## src/rtl/sample_feeder_pkg.sv

```systemverilog
// Shared definitions for the sample feeder: FSM state encoding, default sample
// width, counter width and a saturating-increment helper.
package sample_feeder_pkg;

   localparam int unsigned DWIDTH_DEFAULT = 16;
   localparam int unsigned CNT_W          = 16;

   typedef enum logic [1:0] {
      IDLE    = 2'd0,
      ACK     = 2'd1,
      RELEASE = 2'd2
   } fsm_state_e;

   function automatic logic [CNT_W-1:0] sat_inc(input logic [CNT_W-1:0] v);
      return (v == '1) ? v : v + 1'b1;
   endfunction

endpackage

```

## src/rtl/sample_feeder_fifo.sv

```systemverilog
// Circular sample FIFO: storage, wrapping pointers, occupancy and registered
// empty/full flags that already reflect the current edge's push and pop.
module sample_fifo #(
   parameter int unsigned DWIDTH    = 16,
   parameter int unsigned DEPTH     = 8,
   parameter int unsigned DEPTH_LOG = 3
) (
   input  logic                 clk,
   input  logic                 rst,
   input  logic                 push,
   input  logic                 pop,
   input  logic [0:DWIDTH-1]    wr_data,
   output logic [0:DWIDTH-1]    rd_data,
   output logic [DEPTH_LOG:0]   level,
   output logic                 empty,
   output logic                 full
);

   logic [0:DWIDTH-1]    mem_q [DEPTH];
   logic [DEPTH_LOG-1:0] wr_ptr_q, wr_ptr_d;
   logic [DEPTH_LOG-1:0] rd_ptr_q, rd_ptr_d;
   logic [DEPTH_LOG:0]   level_q, level_d;
   logic                 empty_q, empty_d;
   logic                 full_q, full_d;
   logic                 do_push, do_pop;

   // A same-edge pop frees the slot, so a push while full still lands.
   always_comb begin
      do_pop   = pop && !empty_q;
      do_push  = push && (!full_q || do_pop);
      wr_ptr_d = wr_ptr_q + DEPTH_LOG'(do_push);
      rd_ptr_d = rd_ptr_q + DEPTH_LOG'(do_pop);
      level_d  = level_q + (DEPTH_LOG+1)'(do_push) - (DEPTH_LOG+1)'(do_pop);
      empty_d  = (level_d == '0);
      full_d   = (level_d == (DEPTH_LOG+1)'(DEPTH));
   end

   always_ff @(posedge clk) begin
      if (do_push) begin
         mem_q[wr_ptr_q] <= wr_data;
      end
   end

   always_ff @(posedge clk) begin
      if (rst) begin
         wr_ptr_q <= '0;
         rd_ptr_q <= '0;
         level_q  <= '0;
         empty_q  <= 1'b1;
         full_q   <= 1'b0;
      end else begin
         wr_ptr_q <= wr_ptr_d;
         rd_ptr_q <= rd_ptr_d;
         level_q  <= level_d;
         empty_q  <= empty_d;
         full_q   <= full_d;
      end
   end

   assign rd_data = mem_q[rd_ptr_q];
   assign level   = level_q;
   assign empty   = empty_q;
   assign full    = full_q;

endmodule

```

## src/rtl/sample_feeder.sv

```systemverilog
// Sample feeder: buffers strobed samples and serves them over four-phase
// req/ack. Define SAMPLE_FEEDER_UNDERFLOW_FILL_EN to answer an empty FIFO with zero fill.
module sample_feeder
   import sample_feeder_pkg::*;
#(
   parameter int unsigned DWIDTH    = DWIDTH_DEFAULT,
   parameter int unsigned DEPTH     = 8,
   parameter int unsigned DEPTH_LOG = 3
) (
   input  logic                 clk,
   input  logic                 rst,
   input  logic                 in_valid,
   input  logic [0:DWIDTH-1]    in_data,
   input  logic                 req,
   output logic                 ack,
   output logic [0:DWIDTH-1]    data_out,
   output logic [DEPTH_LOG:0]   level,
   output logic                 empty,
   output logic                 full,
   output logic [CNT_W-1:0]     overflow_cnt
`ifdef SAMPLE_FEEDER_UNDERFLOW_FILL_EN
   ,
   output logic [CNT_W-1:0]     underflow_cnt
`endif
);

   localparam logic [1:0] ST_IDLE    = IDLE;
   localparam logic [1:0] ST_ACK     = ACK;
   localparam logic [1:0] ST_RELEASE = RELEASE;

   logic [1:0]          state_q, state_d;
   logic                ack_q, ack_d;
   logic [0:DWIDTH-1]   data_q, data_d;
   logic [CNT_W-1:0]    ovf_q, ovf_d;
   logic                fifo_push, fifo_pop;
   logic [0:DWIDTH-1]   fifo_rd;
   logic                fifo_empty, fifo_full;
`ifdef SAMPLE_FEEDER_UNDERFLOW_FILL_EN
   logic [CNT_W-1:0]    unf_q, unf_d;
`endif

   sample_fifo #(
      .DWIDTH    (DWIDTH),
      .DEPTH     (DEPTH),
      .DEPTH_LOG (DEPTH_LOG)
   ) u_fifo (
      .clk     (clk),
      .rst     (rst),
      .push    (fifo_push),
      .pop     (fifo_pop),
      .wr_data (in_data),
      .rd_data (fifo_rd),
      .level   (level),
      .empty   (fifo_empty),
      .full    (fifo_full)
   );

   assign fifo_push = in_valid && !rst;

   // The head is captured into data_q on the same edge it is popped.
   always_comb begin
      state_d  = state_q;
      data_d   = data_q;
      ovf_d    = ovf_q;
      fifo_pop = 1'b0;
`ifdef SAMPLE_FEEDER_UNDERFLOW_FILL_EN
      unf_d    = unf_q;
`endif
      case (state_q)
         ST_IDLE: begin
            if (req && !fifo_empty) begin
               state_d  = ST_ACK;
               fifo_pop = 1'b1;
               data_d   = fifo_rd;
            end
`ifdef SAMPLE_FEEDER_UNDERFLOW_FILL_EN
            else if (req) begin
               state_d = ST_ACK;
               data_d  = '0;
               unf_d   = sat_inc(unf_q);
            end
`endif
         end
         ST_ACK: begin
            if (!req) begin
               state_d = ST_RELEASE;
            end
         end
         ST_RELEASE: state_d = ST_IDLE;
         default:    state_d = ST_IDLE;
      endcase
      if (in_valid && fifo_full && !fifo_pop) begin
         ovf_d = sat_inc(ovf_q);
      end
      ack_d = (state_d == ST_ACK);
   end

   always_ff @(posedge clk) begin
      if (rst) begin
         state_q <= ST_IDLE;
         ack_q   <= 1'b0;
         data_q  <= '0;
         ovf_q   <= '0;
`ifdef SAMPLE_FEEDER_UNDERFLOW_FILL_EN
         unf_q   <= '0;
`endif
      end else begin
         state_q <= state_d;
         ack_q   <= ack_d;
         data_q  <= data_d;
         ovf_q   <= ovf_d;
`ifdef SAMPLE_FEEDER_UNDERFLOW_FILL_EN
         unf_q   <= unf_d;
`endif
      end
   end

   assign ack          = ack_q;
   assign data_out     = data_q;
   assign empty        = fifo_empty;
   assign full         = fifo_full;
   assign overflow_cnt = ovf_q;
`ifdef SAMPLE_FEEDER_UNDERFLOW_FILL_EN
   assign underflow_cnt = unf_q;
`endif

endmodule

```

## config.mk

```make
export PLATFORM = asap7
export DESIGN_NAME = sample_feeder
export DESIGN_NICKNAME = d
export VERILOG_FILES = /design/src/rtl/sample_feeder_pkg.sv /design/src/rtl/sample_feeder_fifo.sv /design/src/rtl/sample_feeder.sv
export SDC_FILE = /design/constraint.sdc
export NUM_CORES = 1
export LEC_CHECK = 0
export BUFFER_PORTS_ARGS = -buffer_cell BUFx4_ASAP7_75t_R
export CAP_MARGIN = 20
export CORE_ASPECT_RATIO = 2
export CORE_MARGIN = 0.5
export CORE_UTILIZATION = 55
export CORNER = TC
export CTS_BUF_LIST = BUFx4_ASAP7_75t_R BUFx8_ASAP7_75t_R
export CTS_CLUSTER_DIAMETER = 20
export DETAILED_ROUTE_END_ITERATION = 12
export GPL_ROUTABILITY_DRIVEN = 0
export PLACE_DENSITY = 0.82
export SLEW_MARGIN = 5
export SYNTH_ARGS = -nofsm -noshare
export SYNTH_HDL_FRONTEND = slang
export SYNTH_SLANG_ARGS = --single-unit
```

## constraint.sdc

```tcl
# times in ps, capacitances in fF
create_clock -name clk -period 1090 [get_ports clk]
set_input_delay 109 -clock clk [delete_from_list [all_inputs] [get_ports clk]]
set_output_delay 109 -clock clk [all_outputs]
set_load 1 [all_outputs]
```

# Yosys cells after proc, flatten, opt, wreduce, memory -nomap -nowiden
# Memory sizes are Yosys's and may differ from the RTL's. A register that Yosys moved wholly into a read port is not among the register bits.
# Index checks and enable logic that the tools add are counted.
[classes]
n_addsub = 5
n_eq_ne = 4
n_mux = 7
n_bitwise = 1
reduce_logical = 15
[op_table]
columns = ["op", "n"]
rows = [
  ["$add A16 B1 Y16 const B", 1],
  ["$eq A16 B16 Y1 const B", 1],
  ["$add A3 B1 Y3", 2],
  ["$logic_and A1 B1 Y1", 6],
  ["$add A4 B1 Y4", 1],
  ["$eq A2 B1 Y1 const B", 2],
  ["$eq A4 B4 Y1 const B", 1],
  ["$logic_not A1 Y1", 4],
  ["$logic_not A4 Y1", 1],
  ["$mux W1", 4],
  ["$mux W2", 2],
  ["$pmux W2 S2", 1],
  ["$reduce_and A2 Y1", 2],
  ["$sub A4 B1 Y4", 1],
  ["$logic_not A2 Y1", 1],
  ["$logic_or A1 B1 Y1", 1],
  ["$not A1 Y1", 1],
]
[word_totals]
register_bits = 31
mem_bits_rw = 128
output_inout_bits = 39
elab_cells = 41
n_memories = 1
[memory_table]
columns = ["name", "words", "width", "read_ports", "rd_clocked_by_memory_dff", "wr", "line_no", "rtl"]
rows = [
  ["u_fifo.mem_q", 8, 16, 1, 1, 1, "sample_feeder_fifo.sv:19", "logic [0:DWIDTH-1] mem_q [DEPTH];"],
]

# Longest topological paths before layout
# Gate-level depths: netlist of the first run.
[depth]
depth_word = 10
ltp_mapped = 10
depth_no_buf = 9

# Modules after synthesis
# From an unflattened synthesis of the first run, not the netlist that was laid out.
[hier_totals]
hier_cells = 925
area_unflattened_um2 = 117.573
[by_module_without_submodules]
columns = ["mod", "n_inst", "cells_per_inst", "area_per_inst_um2"]
rows = [
  ["sample_fifo", 1, 746, 94.887],
  ["sample_feeder", 1, 179, 22.686],
]

# Least setup slack after synthesis of the first run
# Ideal clock, no wire load.
[synth_timing]
kind = "input-to-reg"
start = "input port req"
end = "register u_fifo.empty_q (netlist: u_fifo.empty)"
arrival_time_ps = 402.9
required_time_ps = 1069.8
setup_slack_ps = 666.9
path_stages = 10
cell_sequence = "AND4x2 > BUFx2 > XNOR2x2 > AND2x2 > FAx1 > XNOR2x2 > XNOR2x2 > AND2x2 > AND2x2 > OA211x2"
[synth_via]
elab_chain_cells = 9
[synth_rtl]
columns = ["item", "line_no", "rtl"]
rows = [
  ["from (decl)", "sample_feeder.sv:14", "input logic req,"],
  ["$logic_and A1 B1 Y1 *", "sample_feeder.sv:71", "if (req && !fifo_empty) begin"],
  ["$mux W1 *", "sample_feeder.sv:71", ""],
  ["$mux W1 *", "sample_feeder.sv:69", "case (state_q)"],
  ["$logic_and A1 B1 Y1 *", "sample_feeder_fifo.sv:29", "do_pop = pop && !empty_q;"],
  ["$logic_or A1 B1 Y1", "sample_feeder_fifo.sv:30", "do_push = push && (!full_q || do_pop);"],
  ["$logic_and A1 B1 Y1", "sample_feeder_fifo.sv:30", ""],
  ["$add A4 B1 Y4", "sample_feeder_fifo.sv:33", "level_d = level_q + (DEPTH_LOG+1)'(do_push) - (DEPTH_LOG+1)'(do_pop);"],
  ["$sub A4 B1 Y4 *", "sample_feeder_fifo.sv:33", ""],
  ["$logic_not A4 Y1 *", "sample_feeder_fifo.sv:34", "empty_d = (level_d == '0);"],
  ["to (signal assigned)", "sample_feeder_fifo.sv:55", "empty_q <= empty_d;"],
  ["to (decl)", "sample_feeder_fifo.sv:23", "logic empty_q, empty_d;"],
]
# Every way passes the cells marked *; elsewhere a longest branch is shown, timed or not.
# A chain may end at the register's enable or synchronous reset.

# Final worst setup path of the first run
[layout_timing]
start = "input port rst"
end = "register u_fifo.empty_q (netlist: u_fifo.empty)"
[layout_via]
elab_chain_cells = 6
[layout_rtl]
columns = ["item", "line_no", "rtl"]
rows = [
  ["from (decl)", "sample_feeder.sv:11", "input logic rst,"],
  ["$logic_not A1 Y1", "sample_feeder.sv:58", "assign fifo_push = in_valid && !rst;"],
  ["$logic_and A1 B1 Y1", "sample_feeder.sv:58", ""],
  ["$logic_and A1 B1 Y1", "sample_feeder_fifo.sv:30", ""],
  ["$add A4 B1 Y4", "sample_feeder_fifo.sv:33", ""],
  ["$sub A4 B1 Y4", "sample_feeder_fifo.sv:33", ""],
  ["$logic_not A4 Y1", "sample_feeder_fifo.sv:34", ""],
]
# Several ways; a longest one is shown, not always the timed one.

==> flow_metrics.env, run 1 <==
export IMPL_ctsResizeCount=0
export IMPL_place_inst=1013
export IMPL_cts_tree="built"
export IMPL_first_pass_iters=4
export IMPL_viasPerCell=6.824
export IMPL_clk_latency_ps=79
export IMPL_hold_violations=0
export IMPL_synthesis_nets=876
export IMPL_grt_use_total_pct=9.987
export IMPL_crit_top_cell="AND2x2"
export IMPL_io_buffers=58
export IMPL_tns_ps=0
export IMPL_post_route_min_period_ps=434.4
export IMPL_critPathSlowestCell="OA211x2"
export IMPL_worst_hold_path_endpoint="overflow_cnt[15]"
export IMPL_drtIter0Drc=187
export IMPL_drc=0
export IMPL_post_place_ws_ps=574.9
export IMPL_outcome="complete, no violations"
export IMPL_whs_ps=57.33
export IMPL_critPathMaxFanout=22
export IMPL_core_um2=199.6
export IMPL_post_route_period_util_pct=39.86
export IMPL_yosysWarnings=1
export IMPL_antenna_left=0
export IMPL_cp_data_required_time_ps=1153
export IMPL_reg2reg_slack_ps=709
export IMPL_final_area_um2=123.1
export IMPL_place_hpwl_um=1136
export IMPL_utilization_pct=61.68
export IMPL_die_area_um2=234.5
export IMPL_wl_um=1876
export IMPL_grt_pass1_vias=6569
export IMPL_grt_pass1_wl_um=3054
export IMPL_ys_seq_area_share_pct=45.38
export IMPL_power_total_uw=588.1
export IMPL_worst_ep_arrival_time_ps=497
export IMPL_cap_viol_max_count=0
export IMPL_fin_nets=905
export IMPL_hp_start="overflow_cnt[15]"
export IMPL_setup_ws_ps=655.6
export IMPL_ir_drop_mv=1.529
export IMPL_slew_violations=0
export IMPL_die_h_um=21.16
export IMPL_grt_max_degree=81
export IMPL_cts_made_buffers=17
export IMPL_hold_depth=1
export IMPL_critPathCaptureType="register"
export IMPL_min_path_type="reg -> reg"
export IMPL_finalClockSkew_ps=5.058
export IMPL_drive_above_1_share_pct=25.31
export IMPL_r2r_end="u_fifo.empty"
export IMPL_slew_headroom_pct=32.50
export IMPL_path_cells="BUFx4 -> INVx1 -> OA211x2 -> AND2x2 -> FAx1 -> XNOR2x2 -> XNOR2x2 -> AND2x2 -> AND2x2 -> OA211x2"
export IMPL_tightest_slew_ps=216.0
export IMPL_critical_path_class="in -> reg"
export IMPL_htreeDepth=4
export IMPL_yosysUniqueCellTypes=32
export IMPL_diodes=0
export IMPL_start_util_pct=56.01
export IMPL_power_per_cell_area_mw_per_mm2=4777
export IMPL_rsz0062_at_grt="no"
export IMPL_row_count=74
export IMPL_postCtsHoldBufs=0
export IMPL_worstReg2RegStart="state_q[1]"
export IMPL_cts_buffer_depth=2
export IMPL_synth_area_leaders="DFFHQNx1 (45%), AO21x1 (15%), NOR2x1 (11%)"
export IMPL_clock_fmax_ghz=2.302
export IMPL_startpoint_type="input port"
export IMPL_mostFrequentLayoutCell="AO21x1"
export IMPL_die_w_um=11.08
export IMPL_synth_top_area_share_pct=45.38
export IMPL_synthCells=855
export IMPL_synth_area_leader_cell="DFFHQNx1"
export IMPL_routedWlPerCell_um=1.795
export IMPL_vias=7131
export IMPL_avgSynthCellArea_um2=0.1308
export IMPL_setup_violations_final=0
export IMPL_synth_async_reset_ratio_pct=0
export IMPL_clock_sinks=174
export IMPL_r2r_cells=9
export IMPL_clk_pin_slew_ps=19
export IMPL_grt_ovfl_total=0
export IMPL_max_stage_delay_ps=88
export IMPL_cts_setup_buffers=0
export IMPL_ioPinCount=59
export IMPL_placedInstanceArea_um2=118.4
export IMPL_ys_flop_type="DFFHQNx1"
export IMPL_syn_area_um2=111.8
export IMPL_root_buffer="BUFx4"
export IMPL_synth_seq_cells=174
export IMPL_final_cell_count_no_fill=1045
export IMPL_area_delta_synth_final_pct=10.12
export IMPL_cellLeakagePower_nw=113.4
export IMPL_final_cell_mix="AO21x1 (197), DFFHQNx1 (173), NOR2x1 (137), INVx1 (65), AND2x2 (61)"
[layout make-up]
type | count | area (µm²)
Clock buffer | 21 | 3.528
Clock inverter | 11 | 1.225
Timing Repair Buffer | 64 | 6.444
Multi-Input combinational cell | 561 | 53.95
Fill cell | 985 | 76.49
Inverter | 66 | 2.901
Tap cell | 148 | 4.316
Sequential cell | 174 | 50.75
[metal layers]
layer | vias to the layer above | routed length, µm | global-route usage [%]
M5 | 0 | 43 | 3.066
M3 | 315 | 976 | 20.96
M4 | 63 | 135 | 2.307
M2 | 3854 | 721 | 22.22
M1 | 2899 | - | -
M7 | - | 0 | 0
M6 | 0 | 0 | 0
[sequential cells by signal, indices dropped and copies added (netlist names)]
register,cells
overflow_cnt,16
u_fifo.empty,1
state_q,2
u_fifo.mem_q,128
u_fifo.rd_ptr_q,3
u_fifo.level,4
u_fifo.wr_ptr_q,3
data_out,16
u_fifo.full,1
[cells by family after synthesis]
logic type	share of synthesized area, %
DFF	45.38
AOI/OAI and AO/OA	23.68
and+or+nand+nor	22.07
buffers and inverters	6.364
adders and majority gates	0.1826
xor gates and xnor gates	2.321
[worst max-delay path, delay by kind of cell]
| kind | cells | cell delay [ps] |
|---|---|---|
| AO/OA/AOI/OAI | 2 | 112 |
| buffers and inverters | 2 | 99 |
| AND/OR/NAND/NOR | 3 | 76 |
| XOR/XNOR | 2 | 72 |
| adder cells (fa/ha/maj) | 1 | 24 |
[synthesized netlist by cell type, types with 4 or more instances]
master / number
AND4x2: 5
BUFx2: 42
XNOR2x2: 14
BUFx4f: 4
DFFHQNx1: 174
AOI22x1: 16
NOR2x1: 137
AO21x1: 197
OA211x2: 35
AND4x1: 4
OR3x1: 6
AND3x1: 11
BUFx3: 8
AND2x2: 61
OR2x2: 5
INVx1: 66
OAI21x1: 18
OR5x1: 5
NAND2x1: 24
[how the worst max path moves through the flow]
stage,from,end,depth (start not counted)
after floorplan,req,u_fifo.empty,10
after global placement,rst,u_fifo.empty,10
after detailed placement,rst,u_fifo.empty,10
after CTS,rst,u_fifo.empty,10
after global routing,rst,u_fifo.empty,10
final,rst,u_fifo.empty,10
[power by group]
part           internal, mW  switching (mW)
Combinational        0.0955          0.0717
Clock                0.0670          0.0706
Sequential            0.257          0.0265
Total                 0.419           0.169
No activity file was read; power rests on OpenSTA's default activity.
==> inputs of run 2 (changes only) <==
- clock period: 1090 -> 410 ps (I/O delays scaled with it)
==> flow_metrics.env, run 2 (same netlist as run 1, synthesis figures left out) <==
export IMPL_outcome="complete, no violations"
export IMPL_cp_top_family="simple AND/OR/NAND/NOR gates"
export IMPL_grt_max_degree=81
export IMPL_slew_headroom_pct=38.46
export IMPL_post_route_min_period_ps=365.8
export IMPL_wl_um=1933
export IMPL_slew_violations=0
export IMPL_die_w_um=11.08
export IMPL_die_area_um2=234.5
export IMPL_setup_violations_final=0
export IMPL_finalClockSkew_ps=5.734
export IMPL_grt_pass1_wl_um=3178
export IMPL_rsz0062_at_grt="no"
export IMPL_grt_use_total_pct=10.44
export IMPL_critPathCaptureType="register"
export IMPL_diodes=0
export IMPL_clock_sinks=174
export IMPL_cap_viol_max_count=0
export IMPL_crit_buf_inv=0
export IMPL_r2r_cells=9
export IMPL_hp_start="in_data[1]"
export IMPL_worst_hold_path_endpoint="u_fifo.mem_q[1][14]"
export IMPL_place_hpwl_um=1190
export IMPL_startpoint_type="register"
export IMPL_critPathSlowestCell="AND4x2"
export IMPL_critical_path_class="reg -> reg"
export IMPL_fin_nets=936
export IMPL_cts_tree="built"
export IMPL_cellLeakagePower_nw=118.0
export IMPL_largest_reg_flops=128
export IMPL_drc=0
export IMPL_root_buffer="BUFx4"
export IMPL_setup_ws_ps=44.23
export IMPL_clock_fmax_ghz=2.734
export IMPL_largest_register="u_fifo.mem_q"
export IMPL_vias=7120
export IMPL_clk_pin_slew_ps=22
export IMPL_whs_ps=9.449
export IMPL_clk_latency_ps=82
export IMPL_io_buffers=58
export IMPL_hold_depth=3
export IMPL_viasPerCell=6.617
export IMPL_post_route_period_util_pct=89.21
export IMPL_ioPinCount=59
export IMPL_tns_ps=0
export IMPL_post_place_ws_ps=37.27
export IMPL_core_um2=199.6
export IMPL_worst_ep_arrival_time_ps=437
export IMPL_power_per_cell_area_mw_per_mm2=12490
export IMPL_path_cells="AND4x2 -> XNOR2x2 -> AND2x2 -> FAx1 -> XNOR2x2 -> XNOR2x2 -> AND2x2 -> AND2x2 -> OA211x2"
export IMPL_grt_ovfl_total=0
export IMPL_routedWlPerCell_um=1.796
export IMPL_cp_data_required_time_ps=481
export IMPL_min_path_type="in -> reg"
export IMPL_cts_made_buffers=17
export IMPL_critPathMaxFanout=13
export IMPL_max_stage_delay_ps=62
export IMPL_drtIter0Drc=135
export IMPL_grt_pass1_vias=6873
export IMPL_cts_buffer_depth=2
export IMPL_hold_violations=0
export IMPL_htreeDepth=4
export IMPL_worstReg2RegStart="u_fifo.empty"
export IMPL_num_fill_cells=977
export IMPL_final_cell_mix="AO21x1 (197), DFFHQNx1 (173), NOR2x1 (137), INVx1 (65), AND2x2 (61)"
export IMPL_ir_drop_mv=4.850
export IMPL_row_count=74
export IMPL_die_h_um=21.16
export IMPL_reg2reg_slack_ps=44
export IMPL_first_pass_iters=3
export IMPL_r2r_end="u_fifo.empty"
export IMPL_mostFrequentLayoutCell="AO21x1"
export IMPL_tightest_slew_ps=196.9
export IMPL_start_util_pct=56.01
export IMPL_antenna_left=0
export IMPL_drive_above_1_share_pct=27.80
export IMPL_area_delta_synth_final_pct=12.65
export IMPL_ctsResizeCount=0
[run 2: changes by cell type in the layout (fill, tap and decap cells not counted)]
cell,delta
BUFx6f,+7
BUFx2,+20
BUFx3,+4
[run 2: power by group]
group / total, mW / switching, mW / internal, mW
sequential: 0.753 / 0.0706 / 0.683
combinational: 0.452 / 0.195 / 0.258
clock: 0.367 / 0.189 / 0.178
[run 2: what timing repair did]
item                                   in CTS  in global routing
hold buffers                               18                  2
setup buffers                               0                  0
endpoints found under the hold margin     137                  4
[run 2: final cells by class]
| class | count | area, µm² | area share [%] |
|---|---|---|---|
| multi-input cells | 561 | 53.95 | 42.83 |
| clock buffers | 21 | 3.528 | 2.802 |
| flip-flops and latches | 174 | 50.75 | 40.30 |
| clock inverters | 11 | 1.225 | 0.9724 |
| well taps | 148 | 4.316 | 3.427 |
| repair buffers | 95 | 9.273 | 7.363 |
| inverters | 66 | 2.901 | 2.304 |
[run 2: stage by stage]
| step | cells | util, % | cell area, µm² | power [mW] |
|---|---|---|---|---|
| after global routing | 1076 | 63.10 | 125.9 | 1.619 |
| after global placement | 1024 | 59.99 | 119.7 | 1.213 |
| after CTS | 1074 | 63.02 | 125.8 | 1.577 |
| after floorplan | 855 | - | 111.8 | 1.150 |
| after detailed placement | 1024 | 59.99 | 119.7 | 1.220 |
| final | 1076 | 63.10 | 125.9 | 1.573 |
[run 2: metal layers]
metal / GRT usage, % / wire length [µm] / up-vias
M1: - / - / 2962
M2: 22.62 / 719 / 3808
M3: 21.82 / 1020 / 283
M4: 2.996 / 139 / 67
M5: 3.390 / 53 / 0
M6: 0 / 0 / 0
M7: 0 / 0 / -
[run 2: worst max-delay path by stage]
stage                      start            to  slack, ps  cells past startpoint
finish              u_fifo.empty  u_fifo.empty         44                      9
global route          state_q[1]  u_fifo.empty         38                      9
CTS                 u_fifo.empty  u_fifo.empty         46                      9
detailed placement           req  u_fifo.empty         37                     10
global placement             req  u_fifo.empty         40                     10
floorplan             state_q[1]  u_fifo.empty         40                     10
[run 2: worst register-to-register path, stage by stage (launching register included)]
cell and delay [ps]:
DFFHQNx1 61, AND4x2 62, XNOR2x2 48, AND2x2 23, FAx1 23, XNOR2x2 42, XNOR2x2 31, AND2x2 23
AND2x2 21, OA211x2 25
==> inputs of run 3 (changes only) <==
- CORE_UTILIZATION: 55 -> 53
- PLACE_DENSITY: 0.82 -> 0.8
- REMOVE_ABC_BUFFERS: unset -> 1
==> flow_metrics.env, run 3 (same netlist as run 1, synthesis figures left out) <==
export IMPL_outcome="complete, no violations"
export IMPL_clock_sinks=174
export IMPL_worst_ep_arrival_time_ps=420
export IMPL_critPathCaptureType="register"
export IMPL_place_hpwl_um=1236
export IMPL_ioPinCount=59
export IMPL_slew_headroom_pct=40.04
export IMPL_core_um2=206.7
export IMPL_worst_hold_path_endpoint="overflow_cnt[15]"
export IMPL_hold_violations=0
export IMPL_die_area_um2=242.7
export IMPL_antenna_left=0
export IMPL_min_path_type="in -> reg"
export IMPL_cts_tree="built"
export IMPL_largest_reg_flops=128
export IMPL_reg2reg_slack_ps=61
export IMPL_cellLeakagePower_nw=118.5
export IMPL_fin_nets=938
export IMPL_post_route_period_util_pct=85.02
export IMPL_cts_made_buffers=17
export IMPL_viasPerCell=6.603
export IMPL_critical_path_class="reg -> reg"
export IMPL_r2r_end="u_fifo.empty"
export IMPL_htreeDepth=4
export IMPL_rsz0062_at_grt="no"
export IMPL_die_w_um=11.27
export IMPL_wl_m2_um=701
export IMPL_max_stage_delay_ps=59
export IMPL_r2r_cells=9
export IMPL_final_cell_mix="AO21x1 (197), DFFHQNx1 (173), NOR2x1 (137), INVx1 (65)"
export IMPL_grt_use_total_pct=10.24
export IMPL_grt_pass1_vias=6823
export IMPL_drive_above_1_share_pct=27.96
export IMPL_io_buffers=58
export IMPL_finalClockSkew_ps=4.595
export IMPL_diodes=0
export IMPL_post_place_ws_ps=50.70
export IMPL_critPathMaxFanout=7
export IMPL_crit_buf_inv=0
export IMPL_routedWlPerCell_um=1.798
export IMPL_route_m4_wl_um=158
export IMPL_startpoint_type="register"
export IMPL_grt_max_degree=81
export IMPL_cp_top_family="simple AND/OR/NAND/NOR gates"
export IMPL_row_count=75
export IMPL_vias=7131
export IMPL_die_h_um=21.54
export IMPL_drtIter0Drc=150
export IMPL_post_route_min_period_ps=348.6
export IMPL_drc=0
export IMPL_cp_data_required_time_ps=481
export IMPL_utilization_pct=61.02
export IMPL_wl_um=1942
export IMPL_area_delta_synth_final_pct=12.79
export IMPL_setup_ws_ps=61.41
export IMPL_m3_length_um=1045
export IMPL_worstReg2RegStart="state_q[1]"
export IMPL_path_cells="AND4x2 -> XNOR2x2 -> AND2x2 -> FAx1 -> XNOR2x2 -> XNOR2x2 -> AND2x2 -> AND2x2 -> OA211x2"
export IMPL_power_per_cell_area_mw_per_mm2=12360
export IMPL_hp_start="rst"
export IMPL_hold_depth=3
export IMPL_root_buffer="BUFx4"
export IMPL_setup_violations_final=0
export IMPL_first_pass_iters=4
export IMPL_ir_drop_mv=6.008
export IMPL_start_util_pct=54.09
export IMPL_postCtsHoldBufs=18
export IMPL_cts_setup_buffers=0
export IMPL_grt_ovfl_total=0
export IMPL_slew_violations=0
export IMPL_grt_pass1_wl_um=3133
export IMPL_ctsResizeCount=0
export IMPL_mostFrequentLayoutCell="AO21x1"
export IMPL_largest_register="u_fifo.mem_q"
export IMPL_num_fill_cells=1028
export IMPL_critPathSlowestCell="DFFHQNx1"
export IMPL_clk_pin_slew_ps=19
export IMPL_clk_latency_ps=81
export IMPL_tightest_slew_ps=191.9
export IMPL_cts_buffer_depth=2
export IMPL_cap_viol_max_count=0
export IMPL_clock_fmax_ghz=2.869
## run 3: area by class of cell
type / instances / area [µm²] / area share, %
multi-input combinational: 561 / 53.95 / 42.78
sequential: 174 / 50.75 / 40.25
timing repair buffer: 97 / 9.579 / 7.596
tap: 150 / 4.374 / 3.469
clock buffer: 20 / 3.281 / 2.601
inverter: 66 / 2.901 / 2.301
clock inverter: 12 / 1.268 / 1.006
## run 3: per-stage QoR
stage	cells	power (mW)	hold slack (ps)	TNS (ps)	area [µm²]
2_1_floorplan	801	1.138	35.71	-3805	107.6
3_3_place_gp	1029	1.218	56.52	0	120.2
3_5_place_dp	1029	1.222	58.55	0	120.2
4_1_cts	1079	1.564	2.644	0	126.0
5_1_grt	1080	1.605	1.066	0	126.1
6_report	1080	1.559	4.823	0	126.1
## run 3: worst max-delay path by stage
stage	slack, ps	to	start	cells after the start
2_1_floorplan	-204	data_out[10]	u_fifo.rd_ptr_q[0]	5
3_3_place_gp	54	u_fifo.empty	req	10
3_5_place_dp	51	u_fifo.empty	req	10
4_1_cts	61	u_fifo.empty	u_fifo.empty	9
5_1_grt	51	u_fifo.empty	u_fifo.empty	9
6_report	61	u_fifo.empty	state_q[1]	9
## run 3: worst min-delay path: stages
cell	delay, ps
BUFx2	13
BUFx4	31
AOI21x1	12
## run 3: where the power goes
part	switching, mW	internal, mW	total (mW)	leakage [nW]
combinational	0.192	0.259	0.452	74.5
clock	0.186	0.167	0.353	5.66
sequential	0.0710	0.683	0.754	38.4
total	0.450	1.11	1.56	119
## run 3: layer usage
metal	share of wire (%)	GRT usage, %	vias up
M5	1.9	2.743	0
M3	54	22.84	322
M7	0	0	-
M1	-	-	2966
M4	8.1	2.451	32
M6	0	0	0
M2	36	21.31	3811
